`config.mk`:
```
export PLATFORM = ihp-sg13g2
export DESIGN_NAME = bpsk_tx_sequencer_flat
export DESIGN_NICKNAME = d
export VERILOG_FILES = /design/src/rtl/bpsk_pkg.sv /design/src/rtl/bpsk_tx_sequencer_if.sv /design/src/rtl/bpsk_carrier_nco.sv /design/src/rtl/bpsk_tx_sequencer.sv /design/src/flat_wrapper.sv
export SDC_FILE = /design/constraint.sdc
export NUM_CORES = 1
export LEC_CHECK = 0
export CORE_ASPECT_RATIO = 0.7
export CORE_MARGIN = 35
export CORE_UTILIZATION = 29
export CTS_BUF_LIST = sg13g2_buf_16
export DETAILED_ROUTE_END_ITERATION = 7
export DONT_BUFFER_PORTS = 1
export PLACE_DENSITY_LB_ADDON = 0.3
export RECOVER_POWER = 50
export SETUP_SLACK_MARGIN = 0.05
export SLEW_MARGIN = 40
export SYNTH_ARGS = -nofsm -noshare
export SYNTH_HDL_FRONTEND = slang
export SYNTH_HIERARCHICAL = 1
export SYNTH_SLANG_ARGS = --single-unit
```
`constraint.sdc`:
```
create_clock -name clock -period 2.3 [get_ports clock]
set_clock_uncertainty 0.05 [all_clocks]
set_input_delay 0.345 -clock clock [delete_from_list [all_inputs] [get_ports clock]]
set_output_delay 0.345 -clock clock [all_outputs]
set_load 0.005 [all_outputs]
```
`src/rtl/bpsk_pkg.sv`:
```
// Shared types and helpers for the BPSK transmit sequencer.
// Holds the FSM state enum, the counter width helper and the configuration check.
package bpsk_pkg;

    typedef enum logic [1:0] {
        IDLE,
        PREAMBLE,
        DATA,
        TAIL
    } state_e;

    // Bits needed to count 0..n-1 (at least one bit).
    function automatic int cnt_w(input int n);
        return (n > 1) ? $clog2(n) : 1;
    endfunction

    // Legal parameter set: offset inside one carrier period, the period
    // fits in the phase index, and at least one carrier cycle per symbol.
    function automatic bit cfg_ok(input int dw, input int wl,
                                  input int sh, input int cps);
        return (sh < wl) && (wl <= (1 << dw)) && (cps >= 1);
    endfunction

endpackage

```
`src/rtl/bpsk_tx_sequencer_if.sv`:
```
// Byte request handshake between an upstream requester and the sequencer.
// master: drives byte_in/byte_last/byte_valid; slave: drives byte_ready.
interface bpsk_tx_sequencer_if;

    logic [7:0] byte_in;
    logic       byte_last;
    logic       byte_valid;
    logic       byte_ready;

    modport master (
        output byte_in,
        output byte_last,
        output byte_valid,
        input  byte_ready
    );

    modport slave (
        input  byte_in,
        input  byte_last,
        input  byte_valid,
        output byte_ready
    );

endinterface

```
`src/rtl/bpsk_carrier_nco.sv`:
```
// Free-running carrier counter c and carrier-cycle counter k with symbol boundary flag.
// Ports: clock, reset (sync, high), c_next_o (next value of c), boundary_o (last clock of a symbol).
module bpsk_carrier_nco
    import bpsk_pkg::*;
#(
    parameter int WAVELENGTH        = 32,
    parameter int CYCLES_PER_SYMBOL = 4,
    parameter int CW                = cnt_w(WAVELENGTH)
) (
    input  logic          clock,
    input  logic          reset,
    output logic [CW-1:0] c_next_o,
    output logic          boundary_o
);

    localparam int KW = cnt_w(CYCLES_PER_SYMBOL);

    logic [CW-1:0] c_q, c_d;
    logic [KW-1:0] k_q, k_d;
    logic          c_wrap;
    logic          k_wrap;

    always_comb begin
        c_wrap = (c_q == CW'(WAVELENGTH - 1));
        k_wrap = (k_q == KW'(CYCLES_PER_SYMBOL - 1));
        c_d    = c_wrap ? '0 : c_q + 1'b1;
        k_d    = k_q;
        if (c_wrap) begin
            k_d = k_wrap ? '0 : k_q + 1'b1;
        end
    end

    always_ff @(posedge clock) begin
        if (reset) begin
            c_q <= '0;
            k_q <= '0;
        end else begin
            c_q <= c_d;
            k_q <= k_d;
        end
    end

    assign c_next_o   = c_d;
    assign boundary_o = c_wrap && k_wrap;

endmodule

```
`src/rtl/bpsk_tx_sequencer.sv`:
```
// Frames buffered bytes as preamble/data/tail symbols and emits BPSK table phase.
// Ports: clock, reset (sync, high), bus (byte handshake, slave), phase, data_bit,
// symbol_strobe, tx_active, underrun.
module bpsk_tx_sequencer
    import bpsk_pkg::*;
#(
    parameter int DATA_WIDTH        = 8,
    parameter int WAVELENGTH        = 32,
    parameter int SHIFT             = 16,
    parameter int CYCLES_PER_SYMBOL = 4,
    parameter int PREAMBLE_BITS     = 8,
    parameter int TAIL_SYMBOLS      = 2
) (
    input  logic                  clock,
    input  logic                  reset,
    bpsk_tx_sequencer_if.slave    bus,
    output logic [DATA_WIDTH-1:0] phase,
    output logic                  data_bit,
    output logic                  symbol_strobe,
    output logic                  tx_active,
    output logic                  underrun
);

    if (!cfg_ok(DATA_WIDTH, WAVELENGTH, SHIFT, CYCLES_PER_SYMBOL)) begin : g_bad_cfg
        $error("bpsk_tx_sequencer: illegal parameter set");
    end

    localparam int CW = cnt_w(WAVELENGTH);
    localparam int PW = DATA_WIDTH + 1;
    localparam int SN0 = (PREAMBLE_BITS > 8) ? PREAMBLE_BITS : 8;
    localparam int SN = (TAIL_SYMBOLS > SN0) ? TAIL_SYMBOLS : SN0;
    localparam int SW = cnt_w(SN);

    logic [CW-1:0]         c_d;
    logic                  boundary;

    bpsk_carrier_nco #(
        .WAVELENGTH        (WAVELENGTH),
        .CYCLES_PER_SYMBOL (CYCLES_PER_SYMBOL),
        .CW                (CW)
    ) u_nco (
        .clock      (clock),
        .reset      (reset),
        .c_next_o   (c_d),
        .boundary_o (boundary)
    );

    state_e                state_q, state_d;
    logic [SW-1:0]         sym_q, sym_d;
    logic [7:0]            sh_q, sh_d;
    logic                  last_q, last_d;
    logic                  bit_q, bit_d;
    logic [7:0]            buf_q;
    logic                  buf_last_q;
    logic                  buf_full_q;
    logic                  rdy_q;
    logic                  und_q, und_d;
    logic                  strb_q;
    logic [DATA_WIDTH-1:0] phase_q, phase_d;
    logic                  load;
    logic                  accept;
    logic [PW-1:0]         sum;

    assign bus.byte_ready = rdy_q && !buf_full_q;
    assign accept = bus.byte_valid && bus.byte_ready;

    always_comb begin
        state_d = state_q;
        sym_d   = sym_q;
        sh_d    = sh_q;
        last_d  = last_q;
        bit_d   = bit_q;
        und_d   = 1'b0;
        load    = 1'b0;
        if (boundary) begin
            unique case (state_q)
                IDLE: begin
                    bit_d = 1'b0;
                    if (buf_full_q) begin
                        state_d = PREAMBLE;
                        sym_d   = '0;
                        bit_d   = 1'b1;
                    end
                end
                PREAMBLE: begin
                    if (sym_q == SW'(PREAMBLE_BITS - 1)) begin
                        sym_d = '0;
                        if (buf_full_q) begin
                            load    = 1'b1;
                            state_d = DATA;
                            sh_d    = buf_q;
                            last_d  = buf_last_q;
                            bit_d   = buf_q[0];
                        end else begin
                            und_d   = 1'b1;
                            state_d = TAIL;
                            bit_d   = 1'b0;
                        end
                    end else begin
                        sym_d = sym_q + 1'b1;
                        // Next preamble index is even (bit 1) when this one is odd.
                        bit_d = sym_q[0];
                    end
                end
                DATA: begin
                    if (sym_q == SW'(7)) begin
                        sym_d = '0;
                        if (last_q) begin
                            state_d = TAIL;
                            bit_d   = 1'b0;
                        end else if (buf_full_q) begin
                            load   = 1'b1;
                            sh_d   = buf_q;
                            last_d = buf_last_q;
                            bit_d  = buf_q[0];
                        end else begin
                            und_d   = 1'b1;
                            state_d = TAIL;
                            bit_d   = 1'b0;
                        end
                    end else begin
                        sym_d = sym_q + 1'b1;
                        sh_d  = {1'b0, sh_q[7:1]};
                        bit_d = sh_q[1];
                    end
                end
                TAIL: begin
                    bit_d = 1'b0;
                    if (sym_q == SW'(TAIL_SYMBOLS - 1)) begin
                        sym_d = '0;
                        // Back-to-back frame: skip IDLE when a byte is waiting.
                        if (buf_full_q) begin
                            state_d = PREAMBLE;
                            bit_d   = 1'b1;
                        end else begin
                            state_d = IDLE;
                        end
                    end else begin
                        sym_d = sym_q + 1'b1;
                    end
                end
            endcase
        end
    end

    // Phase uses next-state c and bit so all three line up after the edge.
    always_comb begin
        sum = PW'(c_d) + (bit_d ? PW'(SHIFT) : PW'(0));
        if (sum >= PW'(WAVELENGTH)) begin
            phase_d = DATA_WIDTH'(sum - PW'(WAVELENGTH));
        end else begin
            phase_d = DATA_WIDTH'(sum);
        end
    end

    always_ff @(posedge clock) begin
        if (reset) begin
            state_q    <= IDLE;
            sym_q      <= '0;
            sh_q       <= '0;
            last_q     <= 1'b0;
            bit_q      <= 1'b0;
            buf_q      <= '0;
            buf_last_q <= 1'b0;
            buf_full_q <= 1'b0;
            rdy_q      <= 1'b0;
            und_q      <= 1'b0;
            strb_q     <= 1'b0;
            phase_q    <= '0;
        end else begin
            state_q <= state_d;
            sym_q   <= sym_d;
            sh_q    <= sh_d;
            last_q  <= last_d;
            bit_q   <= bit_d;
            rdy_q   <= 1'b1;
            und_q   <= und_d;
            strb_q  <= boundary && (state_d != IDLE);
            phase_q <= phase_d;
            if (load) begin
                buf_full_q <= 1'b0;
            end else if (accept) begin
                buf_full_q <= 1'b1;
                buf_q      <= bus.byte_in;
                buf_last_q <= bus.byte_last;
            end
        end
    end

    assign phase         = phase_q;
    assign data_bit      = bit_q;
    assign symbol_strobe = strb_q;
    assign tx_active     = (state_q != IDLE);
    assign underrun      = und_q;

endmodule
```
`src/flat_wrapper.sv`:
```
// flat-port wrapper written by rule: the top's interface ports become plain ports
module bpsk_tx_sequencer_flat import bpsk_pkg::*;
#(
    parameter int DATA_WIDTH        = 8,
    parameter int WAVELENGTH        = 32,
    parameter int SHIFT             = 16,
    parameter int CYCLES_PER_SYMBOL = 4,
    parameter int PREAMBLE_BITS     = 8,
    parameter int TAIL_SYMBOLS      = 2
)
  (clock, reset, phase, data_bit, symbol_strobe, tx_active, underrun, bus_byte_in, bus_byte_last, bus_byte_valid, bus_byte_ready);
  bpsk_tx_sequencer_if bus_i ();
  input  logic clock;
  input  logic reset;
  output logic [DATA_WIDTH-1:0] phase;
  output logic data_bit;
  output logic symbol_strobe;
  output logic tx_active;
  output logic underrun;
  input wire logic [$bits(bus_i.byte_in)-1:0] bus_byte_in;
  input wire logic [$bits(bus_i.byte_last)-1:0] bus_byte_last;
  input wire logic [$bits(bus_i.byte_valid)-1:0] bus_byte_valid;
  output wire logic [$bits(bus_i.byte_ready)-1:0] bus_byte_ready;
  assign bus_i.byte_in = bus_byte_in;
  assign bus_i.byte_last = bus_byte_last;
  assign bus_i.byte_valid = bus_byte_valid;
  assign bus_byte_ready = bus_i.byte_ready;
  bpsk_tx_sequencer #(.DATA_WIDTH(DATA_WIDTH), .WAVELENGTH(WAVELENGTH), .SHIFT(SHIFT), .CYCLES_PER_SYMBOL(CYCLES_PER_SYMBOL), .PREAMBLE_BITS(PREAMBLE_BITS), .TAIL_SYMBOLS(TAIL_SYMBOLS)) u_core (.clock(clock), .reset(reset), .bus(bus_i), .phase(phase), .data_bit(data_bit), .symbol_strobe(symbol_strobe), .tx_active(tx_active), .underrun(underrun));
endmodule
```
Word level (Yosys, flattened, before mapping)
Index checks and enable logic that the tools add are counted.

Reductions and logical operators: 16. Eq/ne operators: 12. Bitwise operators: 2. Magnitude comparators: 1. $add $sub $neg: 5. Mux-type cells: 48.

Operator list (count): 8-bit two-way mux (5); 1-bit two-way mux (23); 2-bit two-way mux (8); 8-bit one-hot mux with 2 select lines (1); 5-bit two-way mux (2); 9-bit by 6-bit >= comparator with 1-bit output, second input constant (1); 3-bit two-way mux (3); 3-bit one-hot mux with 3 select lines (1); 2-bit by 1-bit != test with 1-bit output, second input constant (4); 2-bit one-hot mux with 4 select lines (1); 8-bit by 6-bit subtractor with 8-bit output, second input constant (1); 5-bit by 5-bit adder with 6-bit output (1); 2-bit == test, second input constant (3); 1-bit one-hot mux with 2 select lines (3); 2-bit nonzero test (3); 2-bit OR reduction (3); 5-bit by 1-bit adder with 5-bit output, second input constant (1); 5-bit == test, second input constant (1); 5-bit AND reduction (1); 1-bit logical AND (4); 1-bit one-hot mux with 4 select lines (1); 2-bit AND reduction (2); 4-bit AND reduction (1); 3-bit by 1-bit adder with 3-bit output, second input constant (1); 8 further kinds (9).

Input bits: 12. Logic and storage cells: 98. Bits in registers: 43.

Longest topological paths before layout
Gate-level depths: netlist of run 1.

Word-level depth: 9. Depth in mapped cells: 9. Depth with buffers taken out: 8.

By module
The synthesis of run 1 kept the hierarchy.

By module, submodules not included: bpsk_tx_sequencer (area each 3213.2 µm², instances 1, sequential area each 1616.6 µm², cells each 201); bpsk_carrier_nco (area each 586.1 µm², instances 1, sequential area each 342.9 µm², cells each 31).

Worst setup path after synthesis of run 1
No wires, ideal clock.

Path kind: reg-to-reg. Start: register u_core.u_nco.c_q[0]. End: register u_core.sh_q[3]. Data required time: 2.122 ns. Arrival: 1.336 ns. Path buffers: 2. Setup time: 0.128 ns. Clock period less this slack: 1.514 ns. Stages on the path, launching flop included: 10. Path slack: 0.786 ns. Cells stage by stage: dfrbpq_1 nand4_1 nor3_2 and2_1 buf_1 nand2_1 o21ai_1 buf_8 and3_1 nor3_2.

Longest elaborated chain between the ends: 3.

RTL lines: from (decl) (line bpsk_carrier_nco.sv:18) `logic [CW-1:0] c_q, c_d;`; from (signal assigned) (line bpsk_carrier_nco.sv:35) `c_q <= '0;`; from (signal assigned) (line bpsk_carrier_nco.sv:38) `c_q <= c_d;`; 5-bit == test (line bpsk_carrier_nco.sv:24) `c_wrap = (c_q == CW'(WAVELENGTH - 1));`; 1-bit logical AND (line bpsk_carrier_nco.sv:44) `assign boundary_o = c_wrap && k_wrap;`; net u_core.boundary (line bpsk_tx_sequencer.sv:35) `logic boundary;`; 4-bit AND reduction (no line); to (signal assigned) (line bpsk_tx_sequencer.sv:160) `sh_q <= '0;`; to (signal assigned) (line bpsk_tx_sequencer.sv:173) `sh_q <= sh_d;`; to (decl) (line bpsk_tx_sequencer.sv:50) `logic [7:0] sh_q, sh_d;`.

The timed path passes the listed nets, and every way through them passes these cells. A chain may end at the register's enable or synchronous reset.

Final worst setup path of run 1
Start: register u_core.u_nco.c_q[0]. End: register u_core.phase_q[4], in the netlist u_core/phase[4].

Longest elaborated chain between the ends: 7. Elaborated cells between the ends (all ways): 10. Those cells by class: add/sub: 3; order compare: 1; eq/ne: 1; mux: 4; reduce/logical: 1.

RTL lines: 5-bit == test (*) (line bpsk_carrier_nco.sv:24); 1-bit logical AND (*) (line bpsk_carrier_nco.sv:44); net u_core.boundary (line bpsk_tx_sequencer.sv:35); 1-bit two-way mux (*) (line bpsk_tx_sequencer.sv:75) `if (boundary) begin`; 5-bit two-way mux (*) (line bpsk_tx_sequencer.sv:148) `sum = PW'(c_d) + (bit_d ? PW'(SHIFT) : PW'(0));`; 5-bit by 5-bit adder with 6-bit output (*) (line bpsk_tx_sequencer.sv:148); 8-bit by 6-bit subtractor with 8-bit output / 9-bit by 6-bit >= comparator with 1-bit output (equally long branches) (line bpsk_tx_sequencer.sv:150, bpsk_tx_sequencer.sv:149); 8-bit two-way mux (*) (line bpsk_tx_sequencer.sv:149) `if (sum >= PW'(WAVELENGTH)) begin`; to (signal assigned) (line bpsk_tx_sequencer.sv:179) `phase_q <= phase_d;`; to (decl) (line bpsk_tx_sequencer.sv:59) `logic [DATA_WIDTH-1:0] phase_q, phase_d;`.

The timed path passes the listed nets; every way through them passes the cells marked *.

==> results of run 1 <==
cell families after synthesis:
group	Yosys count	synth area share, %
AO/OA/AOI/OAI	37	9.55
XOR/XNOR	4	1.53
buffers and inverters	27	7.02
flip-flops	40	51.6
multiplexers	2	0.955
other	3	0.573
AND/OR/NAND/NOR	119	28.8
worst max-delay path: stages, from the launching register on:
cell,delay [ps]
sg13g2_dfrbpq_1,230
sg13g2_nand4_1,240
sg13g2_nor3_1,200
sg13g2_and2_1,170
sg13g2_buf_1,180
sg13g2_nor2_1,110
sg13g2_nand2b_1,100
sg13g2_a21o_1,110
sg13g2_nand3_1,70
sg13g2_mux2_1,170
final timing paths:
check,startpoint,endpoint,slack [ps],cells after the start
worst max register to register,u_core/u_nco/c_q[0]$_SDFF_PP0_,u_core/phase[4]$_SDFF_PP0_,550,9
worst min-delay path,reset,u_core/u_nco/c_q[3]$_SDFF_PP0_,190,1
worst min register to register,u_core/buf_q[7]$_SDFFE_PP0P_,u_core/buf_q[7]$_SDFFE_PP0P_,240,2
worst max-delay path,u_core/u_nco/c_q[0]$_SDFF_PP0_,u_core/phase[4]$_SDFF_PP0_,550,9
per-stage QoR:
| stage | std cells | hold slack (ps) | power (mW) |
|---|---|---|---|
| after floorplan | 271 | 224 | 1.01 |
| after global routing | 274 | 185 | 1.84 |
| after CTS | 274 | 192 | 1.81 |
| final | 274 | 190 | 1.80 |
| after detailed placement | 265 | 240 | 1.02 |
| after global placement | 265 | 237 | 1.02 |
state kept, by name, indices dropped and copies added, names as in the netlist, 2 cells and up:
name / count
u_core/buf_q: 8
u_core/sh_q: 7
u_core/phase: 6
u_core/u_nco/c_q: 5
u_core/sym_q: 3
u_core/state_q: 2
u_core/u_nco/k_q: 2
metal layers:
metal | wire [um] | GRT usage [%] | part of all wire (%) | vias to the layer above
Metal1 | - | - | - | 849
Metal2 | 3360 | 6.00 | 53 | 656
Metal3 | 2960 | 4.66 | 46 | 9
Metal4 | 57 | 0 | 0.89 | 0
Metal5 | 0 | 0 | 0 | -
report_power, final:
group	internal, mW	total [mW]	switching, mW
Combinational	0.0136	0.0354	0.0218
Clock	0.567	0.788	0.220
Sequential	0.964	0.973	0.00878
Total	1.54	1.80	0.251
layout make-up:
class	count	area, sq um
tie cells	42	305
clock buffers	9	408
inverters	8	43.5
fillers	795	8010
repair buffers	13	94.3
flip-flops and latches	40	1960
multi-input cells	162	1540
placed cells by master, fill, tap and decap left out:
master and n:
sg13g2_a21o_1 3, sg13g2_a21oi_1 19, sg13g2_a221oi_1 2, sg13g2_a22oi_1 3, sg13g2_and2_1 3, sg13g2_and3_1 7, sg13g2_and4_1 1, sg13g2_buf_1 13
sg13g2_buf_16 9, sg13g2_dfrbpq_1 40, sg13g2_inv_1 8, sg13g2_mux2_1 2, sg13g2_nand2_1 30, sg13g2_nand2b_1 5, sg13g2_nand3_1 20, sg13g2_nand3b_1 2
sg13g2_nand4_1 2, sg13g2_nor2_1 17, sg13g2_nor2b_1 13, sg13g2_nor2b_2 2, sg13g2_nor3_1 7, sg13g2_nor3_2 6, sg13g2_o21ai_1 10, sg13g2_or2_1 4
sg13g2_tiehi 40, sg13g2_tielo 2, sg13g2_xnor2_1 3, sg13g2_xor2_1 1
==> results summary, run 1 <==
The run finished with clean final reports. The static power due to leakage came out at between 500 and 600 nW. The remaining max-slew budget at the tightest pin came out at roughly 90%. After layout, the worst setup slack is 551 ps. The max-fanout violation count is 0.

The max-cap check violation count is 0. The total number of nets in the final design is 288. The final critical-path share of the clock period is 76.0%. The number of well taps came out at 0. The first TritonRoute pass finished after 4 iterations.

By count the netlist is led by sg13g2_dfrbpq_1 (40), sg13g2_nand2_1 (30), sg13g2_nand3_1 (20), sg13g2_a21oi_1 (19), sg13g2_nor2_1 (17). The synthesis-stage register bit count came out at 40. Each instance of the synthesized netlist takes up on average 16.4 sq um. Data on the critical path arrives at its endpoint at ~1700 ps. The worst-skew pair later-pin latency came out at about 160 ps. The detailed placer's ending HPWL came out at slightly below 5000 um. The final max-slew violation count is 0. The height of the chip is 166 um.

In this run the clock root is driven by a sg13g2_buf_16. The data required time at the worst endpoint came out at 2290 ps. Among all flip-flop cells after synthesis, the most frequent one is sg13g2_dfrbpq_1. Routability-driven placement finished with a final weighted congestion of 0.475.

For this run, the share of the core covered by cells in the final layout is 35.2%. After clock tree synthesis, the clock-pin slew on the worst setup and hold paths is roughly 20 ps. The transition at the pin with the smallest max-transition slack came out at between 200 and 300 ps. Dividing the detail-routed wire length by the instance count gives approximately 23 um. For this configuration, the core starts out at a cell density of 30.7%. The clock sink count came out at 40. The post-detailed-route via-to-cell ratio came out at ~5.5. TritonCTS built the clock tree. The area of the die came out at 34300 sq um. The count of final setup violators is 0. Entering global routing, the biggest net connects just over 40 pins.

Before CTS, the worst setup slack after placement is 592 ps. The total via count in the routed design came out at ~1500. Pin placement for this block handled 25 I/O pins. The die is 207 um wide. CTS built an H-tree with a depth of 3. The worst setup path is launched from a flip-flop. The combined global-route utilization of all metal layers came out at 2.64%.

In the synthesized netlist, the number of instances is 232. The largest voltage drop on the vdd net came out at between 5000 and 6000 uV. The worst path in the final design needs a cycle of approximately 1700 ps, including I/O delays and setup. The initial antenna violation count came out at 0. Once detail routing completed, the nets flagged for antenna violations numbered 0. Sorting the synthesized cells by area gives the leading types as sg13g2_dfrbpq_1 (52%), sg13g2_nand2_1 (5.7%), sg13g2_nand3_1 (4.8%). The fraction of the yosys area taken by sequential cells is between 50 and 60%.

Summed over all layers, the global routing overflow is 0. The number of buffers created by CTS came out at 9. The number of design rule violations left after detail routing came out at 0. Setup repair after global routing left no endpoint under its margin. The mapped cell area is 3800 sq um. Of the cells placed in the final design, the portion with a size suffix greater than 1 is 6.20%. The floorplan has 24 rows. The first global-routing pass estimated 10200 um of wire.

The setup fix buffers added after clock tree synthesis is 0. The total cell area at the placement stage came out at 3950 sq um. Summed over all instances, the cell type with the most area after synthesis is sg13g2_dfrbpq_1.

The antenna diode count is 0. The tightest min-delay check is of the input pin to flip-flop type. The Yosys step of the flow raised 5 warnings. Once the clock tree was built, the resizer swapped 0 gates to a different size.

In this run the power density over the cells is 413 nW/um^2. The summed area of non-filler cells in the final layout is 4350 sq um. The setup TNS is 0 ps. The synthesized netlist contains 30 unique library cells.

After the first detailed-routing iteration, the DRC count stood at 53. The total of hold buffers inserted after clock tree synthesis came out at 0. The critical path is of the flip-flop to flip-flop type. The region available for standard cell placement spans 12400 sq um. The final wirelength came out at 6380 um. The highest net fanout along the worst path came out at 8. The via count of the first global-routing pass was 1639. The cell with the most instances after synthesis is sg13g2_dfrbpq_1. The clock tree buffer depth came out at 2.

The final number of hold-violating endpoints was 0. The top achievable clock speed came out at between 500 and 600 MHz. The area added between synthesis and finish is 14.6%. The sort of element at the end of the critical path is a flip-flop. The number of buffer cells added on primary ports came out at 0. The area share of the largest cell type after synthesis is 51.6%.
No activity file was read; power rests on OpenSTA's default activity.
==> run 2, diff against run 1 <==
clock period = 1.56 ns   (was 2.3 ns; I/O delays follow)
==> results summary, run 2 (same netlist as run 1, synthesis figures left out) <==
The worst slack on hold paths came out at 81.3 ps. STA classifies the critical path startpoint as a flip-flop. The number of levels the H-tree was split into is 3. The internal power came out at 2.28 mW. The worst setup path is captured at a flip-flop.

The number of well taps came out at 0. The area added between synthesis and finish came out at 15.3%. The via count of the first global-routing pass is 1633. The starting density of the core is 30.7%. STA puts the critical path data arrival time at 1370 ps. In the layout the commonest cells are sg13g2_dfrbpq_1 (40), sg13g2_tiehi (40), sg13g2_nand2_1 (30), sg13g2_nand3_1 (20), sg13g2_a21oi_1 (19).

The largest voltage drop on the vdd net came out at 3180 uV. After the last flow step, the layout net total stands at 290. The number of iterations in the first detailed-routing pass is 3.

The total overflow reported by the global router came out at 0. The global-route wire length before repair came out at between 10000 and 15000 um. The width of the chip is 207 um. The number of antenna diodes in the final layout is 0.

The count of final setup violators is 0. Summing over every cut layer, the via total after detailed routing is 1510. For flop-to-flop paths, the worst setup slack is about 180 ps. The height of the chip came out at 166 um. The transition at the pin with the smallest max-transition slack is 262 ps. The minimum period implied by the final worst setup slack is 1380 ps. Per report_power, the clock group accounts for between 40 and 50% of the total. The number of violations reported at the end of detailed-routing iteration 0 came out at 39. The clock slew at the register clock pins of the worst setup and hold paths came out at 20 ps. The number of design rule violations left after detail routing is 0.

The clock passes through at most 2 buffers. The setup TNS is 0 ps. The top achievable clock speed came out at approximately 730 MHz. The cell row count is 24. The worst-skew pair later-pin latency is 160 ps. The number of nets with antenna violations after detailed routing is 0. The combined global-route utilization of all metal layers is 2.68%. The area of the die came out at 34300 sq um. The combinational share of power came out at 1.9%.

The power spent charging and discharging nets is 0.382 mW. The power density over the cells came out at 607 nW/um^2. In this run the tightest slew margin relative to its limit is 89.6%. CTS saw 40 sinks. The total of hold buffers inserted after clock tree synthesis is 0. The largest net degree at the start of global routing is 41. The fill cell instance count of the final layout came out at about 800. The critical path in this run is classified as flip-flop to flip-flop. The core utilization of the finished layout is 35.4%. After detailed routing, the average wire length per cell comes to 23.3 um. Of the cells placed in the final design, the portion with a size suffix greater than 1 is 7.61%. The standard cell core area is about 12000 sq um. The number of buffer cells added on primary ports is 0. In this run the worst path has a maximum fanout of 7. The routed design has 6420 um of wire.

The initial antenna violation count came out at 0. The number of flip-flops in the largest register is 8. The number of buffers created by CTS came out at 9.

The max-fanout violation count is 0. The count of cells resized by post-cts repair came out at 0. The final number of hold-violating endpoints came out at 0. More flip-flops sit in one register than any other, and that register is u_core/buf_q. Setup repair after global routing left no endpoint under its margin.

The top-level port count is 25. The post-detailed-route via-to-cell ratio is 5.47. TritonCTS built the clock tree. The run finished with clean final reports. The final max-slew violation count is 0. In this run switching power makes up between 10% and 20% of total power. The multi-input combinational cell area is 1550 sq um. The register area came out at approximately 2000 sq um.

CTS placed an instance of sg13g2_buf_16 at the clock tree root. The worst path uses between 80% and 90% of the clock period. The congestion estimate from routability-driven global placement came to between 0.4 and 0.5. The share of total power in sequential cells is 53.9%. The path class of the tightest hold or removal check is input pin to flip-flop. The max-cap check violation count is 0. The data required time at the worst endpoint is ~1600 ps.

The setup fix buffers added after clock tree synthesis is 0. The detailed placer's ending HPWL is 4960 um. Summed over all cells, the static leakage comes to 517 nW.
[run 2: cell types whose count changed in the layout (fill, tap and decap cells not counted)]
cell           previous run  this run
sg13g2_nor3_1             7         6
sg13g2_buf_2              0         2
sg13g2_and2_1             3         2
sg13g2_and2_2             0         1
sg13g2_nor3_2             6         7
[run 2: worst max-delay path, stage by stage, from the launching register on]
cell             delay, ps
sg13g2_dfrbpq_1        230
sg13g2_nand4_1         160
sg13g2_nor3_2          120
sg13g2_and2_2          160
sg13g2_buf_2           120
sg13g2_nand2_1         110
sg13g2_a21oi_1          90
sg13g2_or2_1            80
sg13g2_nand3_1          80
sg13g2_a21oi_1          80
[run 2: routing by layer]
metal   track usage (%)  routed length, um  up-vias
Metal2             6.26               3550      653
Metal1                -                  -      857
Metal5                0                  0        -
Metal4                0                  0        0
Metal3             4.60               2870        0
[run 2: layout make-up]
class / count / area share, %
sequential: 40 / 44.7
tie: 42 / 6.96
multi-input combinational: 162 / 35.4
timing repair buffer: 15 / 2.57
inverter: 8 / 0.994
clock buffer: 9 / 9.32
[run 2: through the flow]
stage,area (sq um),std cells,total power [mW],setup slack (ps)
finish,4380,276,2.66,182
global route,4380,276,2.73,53.4
floorplan,4080,271,1.49,58.7
detailed placement,3970,267,1.50,107
global placement,3970,267,1.50,142
CTS,4380,276,2.69,98.7
[run 2: final timing paths]
kind                            cells past startpoint                           end                      startpoint
worst min-delay path                                1    u_core/phase[2]$_SDFF_PP0_                           reset
worst min register to register                      2  u_core/buf_q[6]$_SDFFE_PP0P_    u_core/buf_q[6]$_SDFFE_PP0P_
worst max-delay path                                9  u_core/sym_q[1]$_SDFFE_PP0P_  u_core/u_nco/c_q[0]$_SDFF_PP0_
worst max register to register                      9  u_core/sym_q[1]$_SDFFE_PP0P_  u_core/u_nco/c_q[0]$_SDFF_PP0_
[run 2: power by group through the flow]
stage | Combinational (mW) | Sequential (mW) | Clock (mW)
2_1_floorplan | 0.0521 | 1.44 | 0
3_3_place_gp | 0.0511 | 1.45 | 0
3_5_place_dp | 0.0511 | 1.45 | 0
4_1_cts | 0.0513 | 1.44 | 1.20
5_1_grt | 0.0605 | 1.44 | 1.24
6_report | 0.0513 | 1.43 | 1.17
